`src/rtl/quant_requant_pipe.sv`:
```
// Three-stage per-channel requantizer: multiply, round/shift, offset/clamp; 3-cycle latency at 1 beat/clk.
// One global enable (!out_valid | out_ready) freezes every stage together, so in_ready is purely combinational.
module quant_requant_pipe #(
  parameter int ACC_W   = 15,
  parameter int SCALE_W = 16,
  parameter int SHIFT_W = 4,
  parameter int ZP_W    = 4,
  parameter int OUT_W   = 4,
  parameter int NCH     = 4,
  parameter int CH_W    = 2
) (
  input  logic                clk,
  input  logic                rst,
  input  logic                cfg_we,
  input  logic [CH_W-1:0]     cfg_ch,
  input  logic [SCALE_W-1:0]  cfg_scale,
  input  logic [SHIFT_W-1:0]  cfg_shift,
  input  logic [ZP_W-1:0]     cfg_zp,
  input  logic                relu_en,
  input  logic                in_valid,
  output logic                in_ready,
  input  logic [ACC_W-1:0]    in_acc,
  input  logic [CH_W-1:0]     in_ch,
  output logic                out_valid,
  input  logic                out_ready,
  output logic [OUT_W-1:0]    out_q,
  output logic [CH_W-1:0]     out_ch,
  output logic                out_sat,
  output logic                out_err,
  output logic [15:0]         sat_cnt
);

  localparam int PW = ACC_W + SCALE_W + 1;
  localparam int RW = PW + 1;
  localparam int VW = RW + 1;

  typedef struct packed {
    logic [SHIFT_W-1:0] shift;
    logic [ZP_W-1:0]    zp;
    logic [CH_W-1:0]    ch;
    logic               err;
  } meta1_t;

  typedef struct packed {
    logic [ZP_W-1:0] zp;
    logic [CH_W-1:0] ch;
    logic            err;
  } meta2_t;

  logic [SCALE_W-1:0] r_scale [NCH];
  logic [SHIFT_W-1:0] r_shift [NCH];
  logic [ZP_W-1:0]    r_zp    [NCH];

  logic               w_en;
  logic [SCALE_W-1:0] w_scale;
  logic [SHIFT_W-1:0] w_shift;
  logic [ZP_W-1:0]    w_zp;
  logic               w_err;
  logic signed [PW-1:0] w_prod;

  logic                 r1_vld;
  logic signed [PW-1:0] r1_prod;
  meta1_t               r1_meta;

  logic signed [RW-1:0] w_p2;
  logic signed [RW-1:0] w_rnd;
  logic signed [RW-1:0] w_r2;

  logic                 r2_vld;
  logic signed [RW-1:0] r2_val;
  meta2_t               r2_meta;

  logic signed [VW-1:0] w_zp_ext;
  logic signed [VW-1:0] w_v;
  logic signed [VW-1:0] w_lo;
  logic signed [VW-1:0] w_hi;
  logic [OUT_W-1:0]     w_q;
  logic                 w_sat;

  logic                 r_out_vld;
  logic [OUT_W-1:0]     r_out_q;
  logic [CH_W-1:0]      r_out_ch;
  logic                 r_out_sat;
  logic                 r_out_err;
  logic [15:0]          r_sat_cnt;

  assign w_en     = !r_out_vld || out_ready;
  assign in_ready = w_en;

  // Writes to channels outside the table match no entry and are dropped.
  always_ff @(posedge clk) begin
    if (rst) begin
      for (int k = 0; k < NCH; k++) begin
        r_scale[k] <= SCALE_W'(1);
        r_shift[k] <= '0;
        r_zp[k]    <= '0;
      end
    end else begin
      for (int k = 0; k < NCH; k++) begin
        if (cfg_we && (cfg_ch == CH_W'(k))) begin
          r_scale[k] <= cfg_scale;
          r_shift[k] <= cfg_shift;
          r_zp[k]    <= cfg_zp;
        end
      end
    end
  end

  always_comb begin
    w_scale = '0;
    w_shift = '0;
    w_zp    = '0;
    w_err   = 1'b1;
    for (int k = 0; k < NCH; k++) begin
      if (in_ch == CH_W'(k)) begin
        w_scale = r_scale[k];
        w_shift = r_shift[k];
        w_zp    = r_zp[k];
        w_err   = 1'b0;
      end
    end
  end

  // Zero-extending the scale keeps it non-negative in the signed product.
  assign w_prod = PW'($signed(in_acc)) * $signed({{(PW-SCALE_W){1'b0}}, w_scale});

  always_ff @(posedge clk) begin
    if (rst) begin
      r1_vld  <= 1'b0;
      r1_prod <= '0;
      r1_meta <= '0;
    end else if (w_en) begin
      r1_vld <= in_valid;
      if (in_valid) begin
        r1_prod       <= w_prod;
        r1_meta.shift <= w_shift;
        r1_meta.zp    <= w_zp;
        r1_meta.ch    <= in_ch;
        r1_meta.err   <= w_err;
      end
    end
  end

  assign w_p2 = RW'(r1_prod);

  always_comb begin
    w_rnd = '0;
    if (r1_meta.shift != '0) begin
      w_rnd = RW'(1) << (r1_meta.shift - SHIFT_W'(1));
    end
  end

  assign w_r2 = (w_p2 + w_rnd) >>> r1_meta.shift;

  always_ff @(posedge clk) begin
    if (rst) begin
      r2_vld  <= 1'b0;
      r2_val  <= '0;
      r2_meta <= '0;
    end else if (w_en) begin
      r2_vld <= r1_vld;
      if (r1_vld) begin
        r2_val     <= w_r2;
        r2_meta.zp <= r1_meta.zp;
        r2_meta.ch <= r1_meta.ch;
        r2_meta.err <= r1_meta.err;
      end
    end
  end

  assign w_zp_ext = $signed({{(VW-ZP_W){1'b0}}, r2_meta.zp});
  assign w_v      = VW'(r2_val) + w_zp_ext;
  assign w_lo     = relu_en ? w_zp_ext : '0;
  assign w_hi     = $signed({{(VW-OUT_W){1'b0}}, {OUT_W{1'b1}}});

  // Raising the floor to zp under ReLU is a clamp but not a saturation event.
  always_comb begin
    w_q   = w_v[OUT_W-1:0];
    w_sat = 1'b0;
    if (w_v[VW-1]) begin
      w_q   = w_lo[OUT_W-1:0];
      w_sat = 1'b1;
    end else if (w_v > w_hi) begin
      w_q   = w_hi[OUT_W-1:0];
      w_sat = 1'b1;
    end else if (w_v < w_lo) begin
      w_q   = w_lo[OUT_W-1:0];
    end
  end

  always_ff @(posedge clk) begin
    if (rst) begin
      r_out_vld <= 1'b0;
      r_out_q   <= '0;
      r_out_ch  <= '0;
      r_out_sat <= 1'b0;
      r_out_err <= 1'b0;
      r_sat_cnt <= '0;
    end else begin
      if (w_en) begin
        r_out_vld <= r2_vld;
        if (r2_vld) begin
          r_out_q   <= w_q;
          r_out_ch  <= r2_meta.ch;
          r_out_sat <= w_sat;
          r_out_err <= r2_meta.err;
        end
      end
      if (r_out_vld && out_ready && r_out_sat && (r_sat_cnt != 16'hFFFF)) begin
        r_sat_cnt <= r_sat_cnt + 16'd1;
      end
    end
  end

  assign out_valid = r_out_vld;
  assign out_q     = r_out_q;
  assign out_ch    = r_out_ch;
  assign out_sat   = r_out_sat;
  assign out_err   = r_out_err;
  assign sat_cnt   = r_sat_cnt;

endmodule

```
`config.mk`:
```
export PLATFORM = asap7
export DESIGN_NAME = quant_requant_pipe
export DESIGN_NICKNAME = d
export VERILOG_FILES = /design/src/rtl/quant_requant_pipe.sv
export SDC_FILE = /design/constraint.sdc
export NUM_CORES = 1
export LEC_CHECK = 0
export BUFFER_PORTS_ARGS = -buffer_cell BUFx2_ASAP7_75t_R
export CORE_MARGIN = 2
export CORE_UTILIZATION = 49
export CORNER = TC
export DETAILED_ROUTE_END_ITERATION = 8
export PLACE_DENSITY_LB_ADDON = 0.15
export SETUP_SLACK_MARGIN = 15.0
export SYNTH_ARGS = -nofsm -noshare
export SYNTH_HDL_FRONTEND = slang
export SYNTH_SLANG_ARGS = --single-unit
```
`constraint.sdc`:
```
# times in ps, capacitances in fF
create_clock -name clk -period 2720 [get_ports clk]
set_input_delay 544 -clock clk [delete_from_list [all_inputs] [get_ports clk]]
set_output_delay 544 -clock clk [all_outputs]
set_load 2 [all_outputs]
```
# [Yosys cells after proc, flatten, opt, wreduce, memory -nomap -nowiden]
# Memories as Yosys holds them, arrays and structs flattened.
# Cells that the tools add are included.
[totals] input_bits=49 elab_cells=112 register_bits=110 mem_bits_rw=96 n_memories=3 out_inout_bits=26
[classes] n_shift=2 n_bitwise=12 mul=1 n_eq_ne=7 order_cmp=2 n_reduce_logical=15 n_mux=49 addsub=4
[mem_list] name="r_scale" words=4 word_bits=16 rd=4 rd_ports_with_merged_regs=0 write_ports=4 line="50" source="logic [SCALE_W-1:0] r_scale [NCH];"
[mem_list] name="r_shift" words=4 word_bits=4 rd=4 rd_ports_with_merged_regs=0 write_ports=4 line="51" source="logic [SHIFT_W-1:0] r_shift [NCH];"
[mem_list] name="r_zp" words=4 word_bits=4 rd=4 rd_ports_with_merged_regs=0 write_ports=4 line="52" source="logic [ZP_W-1:0] r_zp [NCH];"
[ops] cell="2-to-1 mux 16 bit" n=8
[ops] cell="2-to-1 mux 4 bit" n=20
[ops] cell="adder 33 x 5 -> 34 bit" n=1
[ops] cell="greater-than comparator 34 x 5 -> 1 bit (second input constant)" n=1
[ops] cell="< comparator 34 x 5 -> 1 bit" n=1
[ops] cell="adder 32 x 33 -> 33 bit" n=1
[ops] cell="2-to-1 mux 33 bit" n=1
[ops] cell="left shift 1 x 4 -> 33 bit (first input constant)" n=1
[ops] cell=">>> shifter 33 x 4 -> 33 bit" n=1
[ops] cell="multiplier 15 x 17 -> 32 bit" n=1
[ops] cell="2-to-1 mux 1 bit" n=20
[ops] cell="adder 16 x 1 -> 16 bit (second input constant)" n=1
[ops] cell="inequality test 16 bit (second input constant)" n=1
[ops] cell="OR 1 bit" n=12
[ops] cell="equality test 2 bit (second input constant)" n=4
[ops] cell="logical AND 1 bit" n=7
[ops] cell="AND reduction 2 bit" n=3
[ops] cell="equality test 2 x 1 -> 1 bit (second input constant)" n=2
[ops] cell="zero test 2 bit" n=2
[ops] cell="nonzero test 4 bit" n=1
[ops] cell="subtractor 4 x 1 -> 4 bit (second input constant)" n=1
[ops] cell="zero test 1 bit" n=1
[ops] cell="logical OR 1 bit" n=1

# [Longest topological paths before layout]
# Gate-level depths: netlist of run 1.
[depth] ltp_word=6 mapped_depth=37 ltp_nobuf=33

# [Worst setup path after synthesis of run 1]
# No wires, ideal clock.
[synth_timing] path_type="in2reg" start="input in_ch[1]" end="register r1_prod[28]" arrival_time_ps=1604.1 stages=32 n_path_buf=5 required_ps=2699.3 setup_time_ps=20.7 setup_slack_ps=1095.2 path_cell_list="BUFx2 BUFx2 BUFx2 BUFx2 NAND2x1 OA211x2 AO21x1 BUFx2 NAND2x1 FAx1 FAx1 INVx1 FAx1 INVx1 FAx1 INVx1 FAx1 INVx1 FAx1 XOR2x2 AND4x1 AND4x1 AOI211x1 OR2x2 OAI22x1 OAI21x1 AND3x1 AO221x1 AO21x1 OA21x2 XNOR2x2 AOI21x1"
[synth_between] elab_chain_len=6 elab_cells_between_ends=9 classes_between="mul: 1; eq/ne: 3; mux: 4; reduce/logical: 1"
[synth_rtl] item="start: declaration" line="23" source="input logic [CH_W-1:0] in_ch,"
[synth_rtl] item="zero test 2 bit" line="115" source="if (in_ch == CH_W'(k)) begin"
[synth_rtl] item="2-to-1 mux 16 bit (3 in a row)" line="115"
[synth_rtl] item="2-to-1 mux 16 bit (*)" line="115"
[synth_rtl] item="multiplier 15 x 17 -> 32 bit (*)" line="125" source="assign w_prod = PW'($signed(in_acc)) * $signed({{(PW-SCALE_W){1'b0}}, w_scale});"
[synth_rtl] item="end signal: assignment" line="135" source="r1_prod <= w_prod;"
[synth_rtl] item="end: declaration" line="62" source="logic signed [PW-1:0] r1_prod;"
# Every way passes the cells marked *; elsewhere a longest branch is shown, timed or not.
# A chain may end at the register's enable or synchronous reset.

# [Worst setup path in the final report of run 1]
[layout_timing] start="input in_ch[0]" end="register r1_prod[29]"
# Same word-level chain as after synthesis.

==> flow_summary.json, run 1 <==
{
  "status": "finished, final reports clean",
  "rsz0062_at_grt": "no",
  "min_period_ps": 1610,
  "numnets_final": 2672,
  "fin_worst_hold_slack_ps": 62.0,
  "critical_path.slowest_cell": "FAx1",
  "postRouteWirelength_mm": 5.79,
  "netlist_instances": 2497,
  "setup.worst_path.end_class": "flip-flop",
  "synth_comb_area_leader": "simple AND/OR/NAND/NOR gates",
  "io_pins": 75,
  "die_height_um": 28.4,
  "postCtsSetupRepairBufs": 0,
  "avgRoutedWirePerCell_um": 2.20,
  "worst_ep_required_time_ps": 2782,
  "post_route_cells_drive_above_1_share_pct": 36.1,
  "clk_path_buf_depth": 3,
  "place.detailed.hpwl_mm": 4.45,
  "viasPerCell": 7.65,
  "worstSetupPathType": "primary input to flip-flop",
  "fin_worst_skew_ps": 8.86,
  "post-layout-total-power_mw": 0.569,
  "post_synth_and_or_nand_nor_area_fraction_pct": 24.1,
  "io_buffers": 73,
  "finalInstanceArea_um2": 299,
  "insertion_delay_ps": 86,
  "vias": 20100,
  "critical_path.top_delay_family": "compound AO/OA/AOI/OAI gates",
  "synth_compound_gate_area_share_pct": 23.9,
  "cp_slowest_stage_delay_ps": 132,
  "post-route-drc-count": 0,
  "detailed_place.area_um2": 293,
  "total_global_route_track_usage_pct": 8.64,
  "firstDrtPassIters": 4,
  "timing.critical_path.arrival_ps": 1672,
  "fp.dieW_um": 28.4,
  "power-per-cell-area_nw_per_um2": 1900,
  "yosys.area.top_type_share_pct": 20.1,
  "initial_utilization_pct": 50.0,
  "timing.final.crit_share_pct": 59.2,
  "startpoint_type": "primary input",
  "synth_seq_area_share_pct": 20.1,
  "post_cts_resize_count": 0,
  "die_area_um2": 809,
  "syn-cell-area_um2": 293,
  "slew-limit-headroom_pct": 16.0,
  "grt_remaining_overflow": 0,
  "finalHoldViolCount": 0,
  "worstMarginPinSlew_ps": 269,
  "fillCellCount": 3124,
  "worst-r2r-cell-count": 28,
  "finalSetupViolCount": 0,
  "synthToLayoutAreaGrowth_pct": 2.09,
  "antennaDiodeCount": 0,
  "clock-sinks": 202,
  "min_delay_path_depth": 1,
  "leakagePower_nw": 259,
  "tritoncts": "built",
  "launch_point_of_the_worst_hold_path": "r2_val[27]$_SDFFE_PP0P_",
  "synth_xor_area_share_pct": 8.33,
  "rows": 89,
  "core_area_um2": 585,
  "peakVddDrop_mv": 1.03,
  "clk_transition_reported_paths_ps": 19,
  "synthesis.yosys.warnings": 1,
  "cts-htree-levels": 1,
  "hold-path-endpoint": "r2_val[27]$_SDFFE_PP0P_",
  "register_to_register_setup_slack_ps": 1640,
  "crit_path_frequent_cell": "FAx1",
  "maxCapViolCount": 0,
  "antenna_left": 0,
  "fmax_ghz": 0.621,
  "commonest_cells_post_synth": "INVx1, AND2x2, DFFHQNx1",
  "grt_pass1_wl_mm": 9.47,
  "worstPathMaxFanout": 28,
  "critical_path_buf_inv_count": 7,
  "grt_max_degree": 106,
  "synthArstFlopShare_pct": 0,
  "synthesis.area_per_instance_um2": 0.117,
  "timing.rr.end": "r1_prod[29]$_SDFFE_PP0P_",
  "globalplace.congestion": 0.583,
  "synth_area_leaders": "DFFHQNx1, FAx1, AND2x2",
  "regToRegStartpoint": "r_scale[2][11]$_SDFFCE_PN0P_",
  "cts.root.buffer_cell": "BUFx8",
  "hold_buffers": 0,
  "setup_tns_ps": 0,
  "post-synth-top-area-cell": "DFFHQNx1",
  "drt_first_iter_violations": 596,
  "yosysMostFrequentCell": "INVx1",
  "synth.distinct_cells": 49,
  "hold_path_class": "flip-flop to flip-flop",
  "synth_top_flop_cell": "DFFHQNx1",
  "finalMaxSlewViolations": 0,
  "ys_ff_latch": 202,
  "first_global_vias": 18800,
  "post_synthesis_share_of_cell_area_spent_on_full_adders_half_adders_and_majority_gates_pct": 13.8,
  "synth_nets": 2728,
  "cts_made_buffers": 14
}
-- layout by cell type (no fill, tap or decap), types with 12 or more instances in the layout --
| master | netlist | routed |
|---|---|---|
| BUFx3 | 3 | 16 |
| OA21x2 | 127 | 127 |
| XOR2x2 | 51 | 51 |
| BUFx2 | 152 | 73 |
| OR3x1 | 73 | 73 |
| AO32x1 | 13 | 13 |
| AND2x2 | 253 | 253 |
| NOR2x1 | 87 | 87 |
| BUFx16f | 0 | 12 |
| DFFHQNx1 | 202 | 199 |
| INVx1 | 378 | 375 |
| OA211x2 | 117 | 117 |
| FAx1 | 182 | 182 |
| XNOR2x2 | 100 | 100 |
| AO221x1 | 14 | 14 |
| NAND2x1 | 171 | 171 |
| AOI211x1 | 17 | 17 |
| OAI21x1 | 115 | 115 |
| AND4x1 | 23 | 23 |
| OR4x1 | 30 | 30 |
| AOI21x1 | 29 | 29 |
| MAJx2 | 25 | 25 |
| AO21x1 | 130 | 130 |
| OR2x2 | 61 | 61 |
| AND3x1 | 68 | 68 |
-- worst max path at each step --
stage                     cells after the start  slack, ps                       end     start
final                                        29       1110  r1_prod[29]$_SDFFE_PP0P_  in_ch[0]
after global routing                         27       1044  r1_prod[28]$_SDFFE_PP0P_  in_ch[0]
after CTS                                    27       1111  r1_prod[28]$_SDFFE_PP0P_  in_ch[0]
after detailed placement                     29       1025  r1_prod[29]$_SDFFE_PP0P_  in_ch[0]
after global placement                       29       1030  r1_prod[29]$_SDFFE_PP0P_  in_ch[0]
after floorplan                              32       1095  r1_prod[28]$_SDFFE_PP0P_  in_ch[1]
-- cell type report --
class	instances	area, µm²	area share, %
multi-input combinational	1755	205	68.7
sequential	202	58.9	19.7
tie	1	0.0437	0.0146
tap	178	5.19	1.74
inverter	379	16.7	5.57
timing repair buffer	88	6.65	2.22
clock inverter	5	1.25	0.419
clock buffer	19	4.97	1.66
-- cells by family (layout without fill, tap and decap cells) --
logic type               count (synthesis)  count (layout)
adder cells (fa/ha/maj)                207             207
other                                    1               1
AND/OR/NAND/NOR                        785             785
buffers and inverters                  539             491
XOR/XNOR                               152             152
AO/OA/AOI/OAI                          611             611
flip-flops                             202             202
-- registers in the layout, summed over array words and instances (netlist names) --
name and flops:
out_ch 2, out_q 4, out_sat 1, out_valid 1, r1_meta 10, r1_prod 32, r1_vld 1, r2_meta 6
r2_val 32, r2_vld 1, r_scale 64, r_shift 16, r_zp 16, sat_cnt 16
-- routing by layer --
| layer | vias to the layer above | wire length, µm | GRT usage (%) |
|---|---|---|---|
| M1 | 7674 | - | - |
| M2 | 11600 | 2370 | 21.4 |
| M3 | 811 | 2930 | 18.0 |
| M4 | 68 | 399 | 1.48 |
| M5 | 0 | 82 | 0.881 |
| M6 | 0 | 0 | 0 |
| M7 | - | 0 | 0 |
-- report_power, final --
| part | total [mW] | leakage (nW) | internal [mW] | switching (mW) |
|---|---|---|---|---|
| combinational | 0.382 | 205 | 0.191 | 0.191 |
| clock | 0.0746 | 8.54 | 0.0397 | 0.0349 |
| sequential | 0.112 | 45.3 | 0.102 | 0.0101 |
| total | 0.569 | 259 | 0.333 | 0.236 |
-- through the flow --
stage / util (%) / setup slack [ps] / instances
2_1_floorplan: - / 1095 / 2497
3_3_place_gp: 50.0 / 1030 / 2603
3_5_place_dp: 50.0 / 1025 / 2603
4_1_cts: 51.1 / 1111 / 2627
5_1_grt: 51.1 / 1044 / 2627
6_report: 51.1 / 1110 / 2627
No activity file was read; power rests on OpenSTA's default activity.
==> inputs of run 2 (changes only) <==
- clock period: 2720 -> 1321 ps (I/O delays scaled with it)
==> flow_summary.json, run 2 (synthesis gave the netlist of run 1 again) <==
{
  "avgRoutedWirePerCell_um": 2.22,
  "post-route-drc-count": 0,
  "globalplace.congestion": 0.583,
  "timing.critical_path.arrival_ps": 1308,
  "grt_pass1_wl_mm": 9.65,
  "grt_remaining_overflow": 0,
  "fin_worst_hold_slack_ps": 61.4,
  "total_global_route_track_usage_pct": 8.83,
  "leakagePower_nw": 263,
  "synthToLayoutAreaGrowth_pct": 2.89,
  "tritoncts": "built",
  "m4_wirelength_um": 425,
  "rsz0062_at_grt": "no",
  "slew-limit-headroom_pct": -16.0,
  "fp.dieW_um": 28.4,
  "peakVddDrop_mv": 2.52,
  "crit_path_frequent_cell": "FAx1",
  "fin_worst_skew_ps": 10.2,
  "fmax_ghz": 0.802,
  "register_with_the_highest_flop_count": "r_scale",
  "timing.final.crit_share_pct": 94.4,
  "timing.final.ws_setup_ps": 74.3,
  "clk_path_buf_depth": 3,
  "firstDrtPassIters": 4,
  "postCtsSetupRepairBufs": 0,
  "layout_top_registers": "r_scale: 64 flops, r1_prod: 32 flops, r2_val: 32 flops",
  "cts_made_buffers": 14,
  "rows": 89,
  "startpoint_type": "primary input",
  "vias": 20300,
  "detail_route.wirelength.m2_mm": 2.38,
  "numnets_final": 2702,
  "viasPerCell": 7.65,
  "drt_first_iter_violations": 632,
  "worst_ep_required_time_ps": 1382,
  "finalInstanceArea_um2": 301,
  "initial_utilization_pct": 50.0,
  "antennaDiodeCount": 0,
  "finalHoldViolCount": 0,
  "post-route-util_pct": 51.5,
  "die_height_um": 28.4,
  "core_area_um2": 585,
  "io_pins": 75,
  "first_global_vias": 19000,
  "worstSetupPathType": "primary input to flip-flop",
  "clock-sinks": 202,
  "postRouteWirelength_mm": 5.90,
  "layout_commonest_cell": "INVx1",
  "cts-htree-levels": 1,
  "hold_buffers": 0,
  "insertion_delay_ps": 86,
  "maxCapViolCount": 0,
  "finalSetupViolCount": 0,
  "post_route_cells_drive_above_1_share_pct": 37.0,
  "cp_slowest_stage_delay_ps": 136,
  "cts.root.buffer_cell": "BUFx8",
  "clk_transition_reported_paths_ps": 15,
  "critical_path.slowest_cell": "FAx1",
  "die_area_um2": 809,
  "worstPathMaxFanout": 24,
  "post_cts_resize_count": 0,
  "grt_max_degree": 102,
  "m3WireLength_mm": 3.00,
  "hold_path_class": "flip-flop to flip-flop",
  "io_buffers": 73,
  "place.detailed.hpwl_mm": 4.58,
  "largest_reg_flops": 64,
  "status": "finished, violations left",
  "min_period_ps": 1247,
  "violated_checks": "slew limit",
  "highest-signal-layer": "M5",
  "antenna_left": 0,
  "detailed_place.area_um2": 296,
  "worstMarginPinSlew_ps": 371,
  "pre_cts_ws_ps": -11.2,
  "layout_common_cells": "INVx1, AND2x2, DFFHQNx1",
  "setup.worst_path.end_class": "flip-flop",
  "power-per-cell-area_nw_per_um2": 3920,
  "finalMaxSlewViolations": 52
}
[run 2: per-layer routing]
| metal | track usage (%) | up-vias |
|---|---|---|
| M1 | - | 7727 |
| M2 | 22.0 | 11600 |
| M3 | 18.4 | 965 |
| M4 | 1.21 | 80 |
| M5 | 0.959 | 0 |
| M6 | 0 | 0 |
| M7 | 0 | - |
[run 2: path summary, 6_finish.rpt]
kind	cells after the start	slack [ps]	end	start
max reg2reg	27	269	r1_prod[28]$_SDFFE_PP0P_	r_scale[2][12]$_SDFFCE_PN0P_
min reg2reg	1	61	r2_val[4]$_SDFFE_PP0P_	r2_val[4]$_SDFFE_PP0P_
min	1	61	r2_val[4]$_SDFFE_PP0P_	r2_val[4]$_SDFFE_PP0P_
max	30	74	r1_prod[29]$_SDFFE_PP0P_	in_ch[1]
[run 2: critical path, delay by kind of cell]
family          cells  cell delay, ps
compound gates     12             388
xor+xnor            1              26
fa+ha+maj           6             354
buf+inv             7             163
simple gates        4              99
[run 2: through the flow]
step                      TNS, ps  total power, mW  std cells
after global routing            0             1.23       2657
after CTS                       0             1.19       2657
final                           0             1.18       2657
after floorplan                 0            0.968       2497
after detailed placement    -26.1             1.04       2633
after global placement      -9.13             1.04       2633
[run 2: where the power goes]
part / internal, mW / leakage [nW] / switching [mW] / total [mW]
Sequential: 0.210 / 45.3 / 0.0206 / 0.231
Combinational: 0.406 / 209 / 0.396 / 0.802
Clock: 0.0806 / 8.20 / 0.0685 / 0.149
[run 2: final cells by class]
class	instances	area [µm²]
clock buffers	22	5.10
clock inverters	2	0.510
fillers	3120	284
inverters	379	16.7
multi-input cells	1755	205
flip-flops and latches	202	58.9
well taps	178	5.19
tie cells	1	0.0437
repair buffers	118	9.56
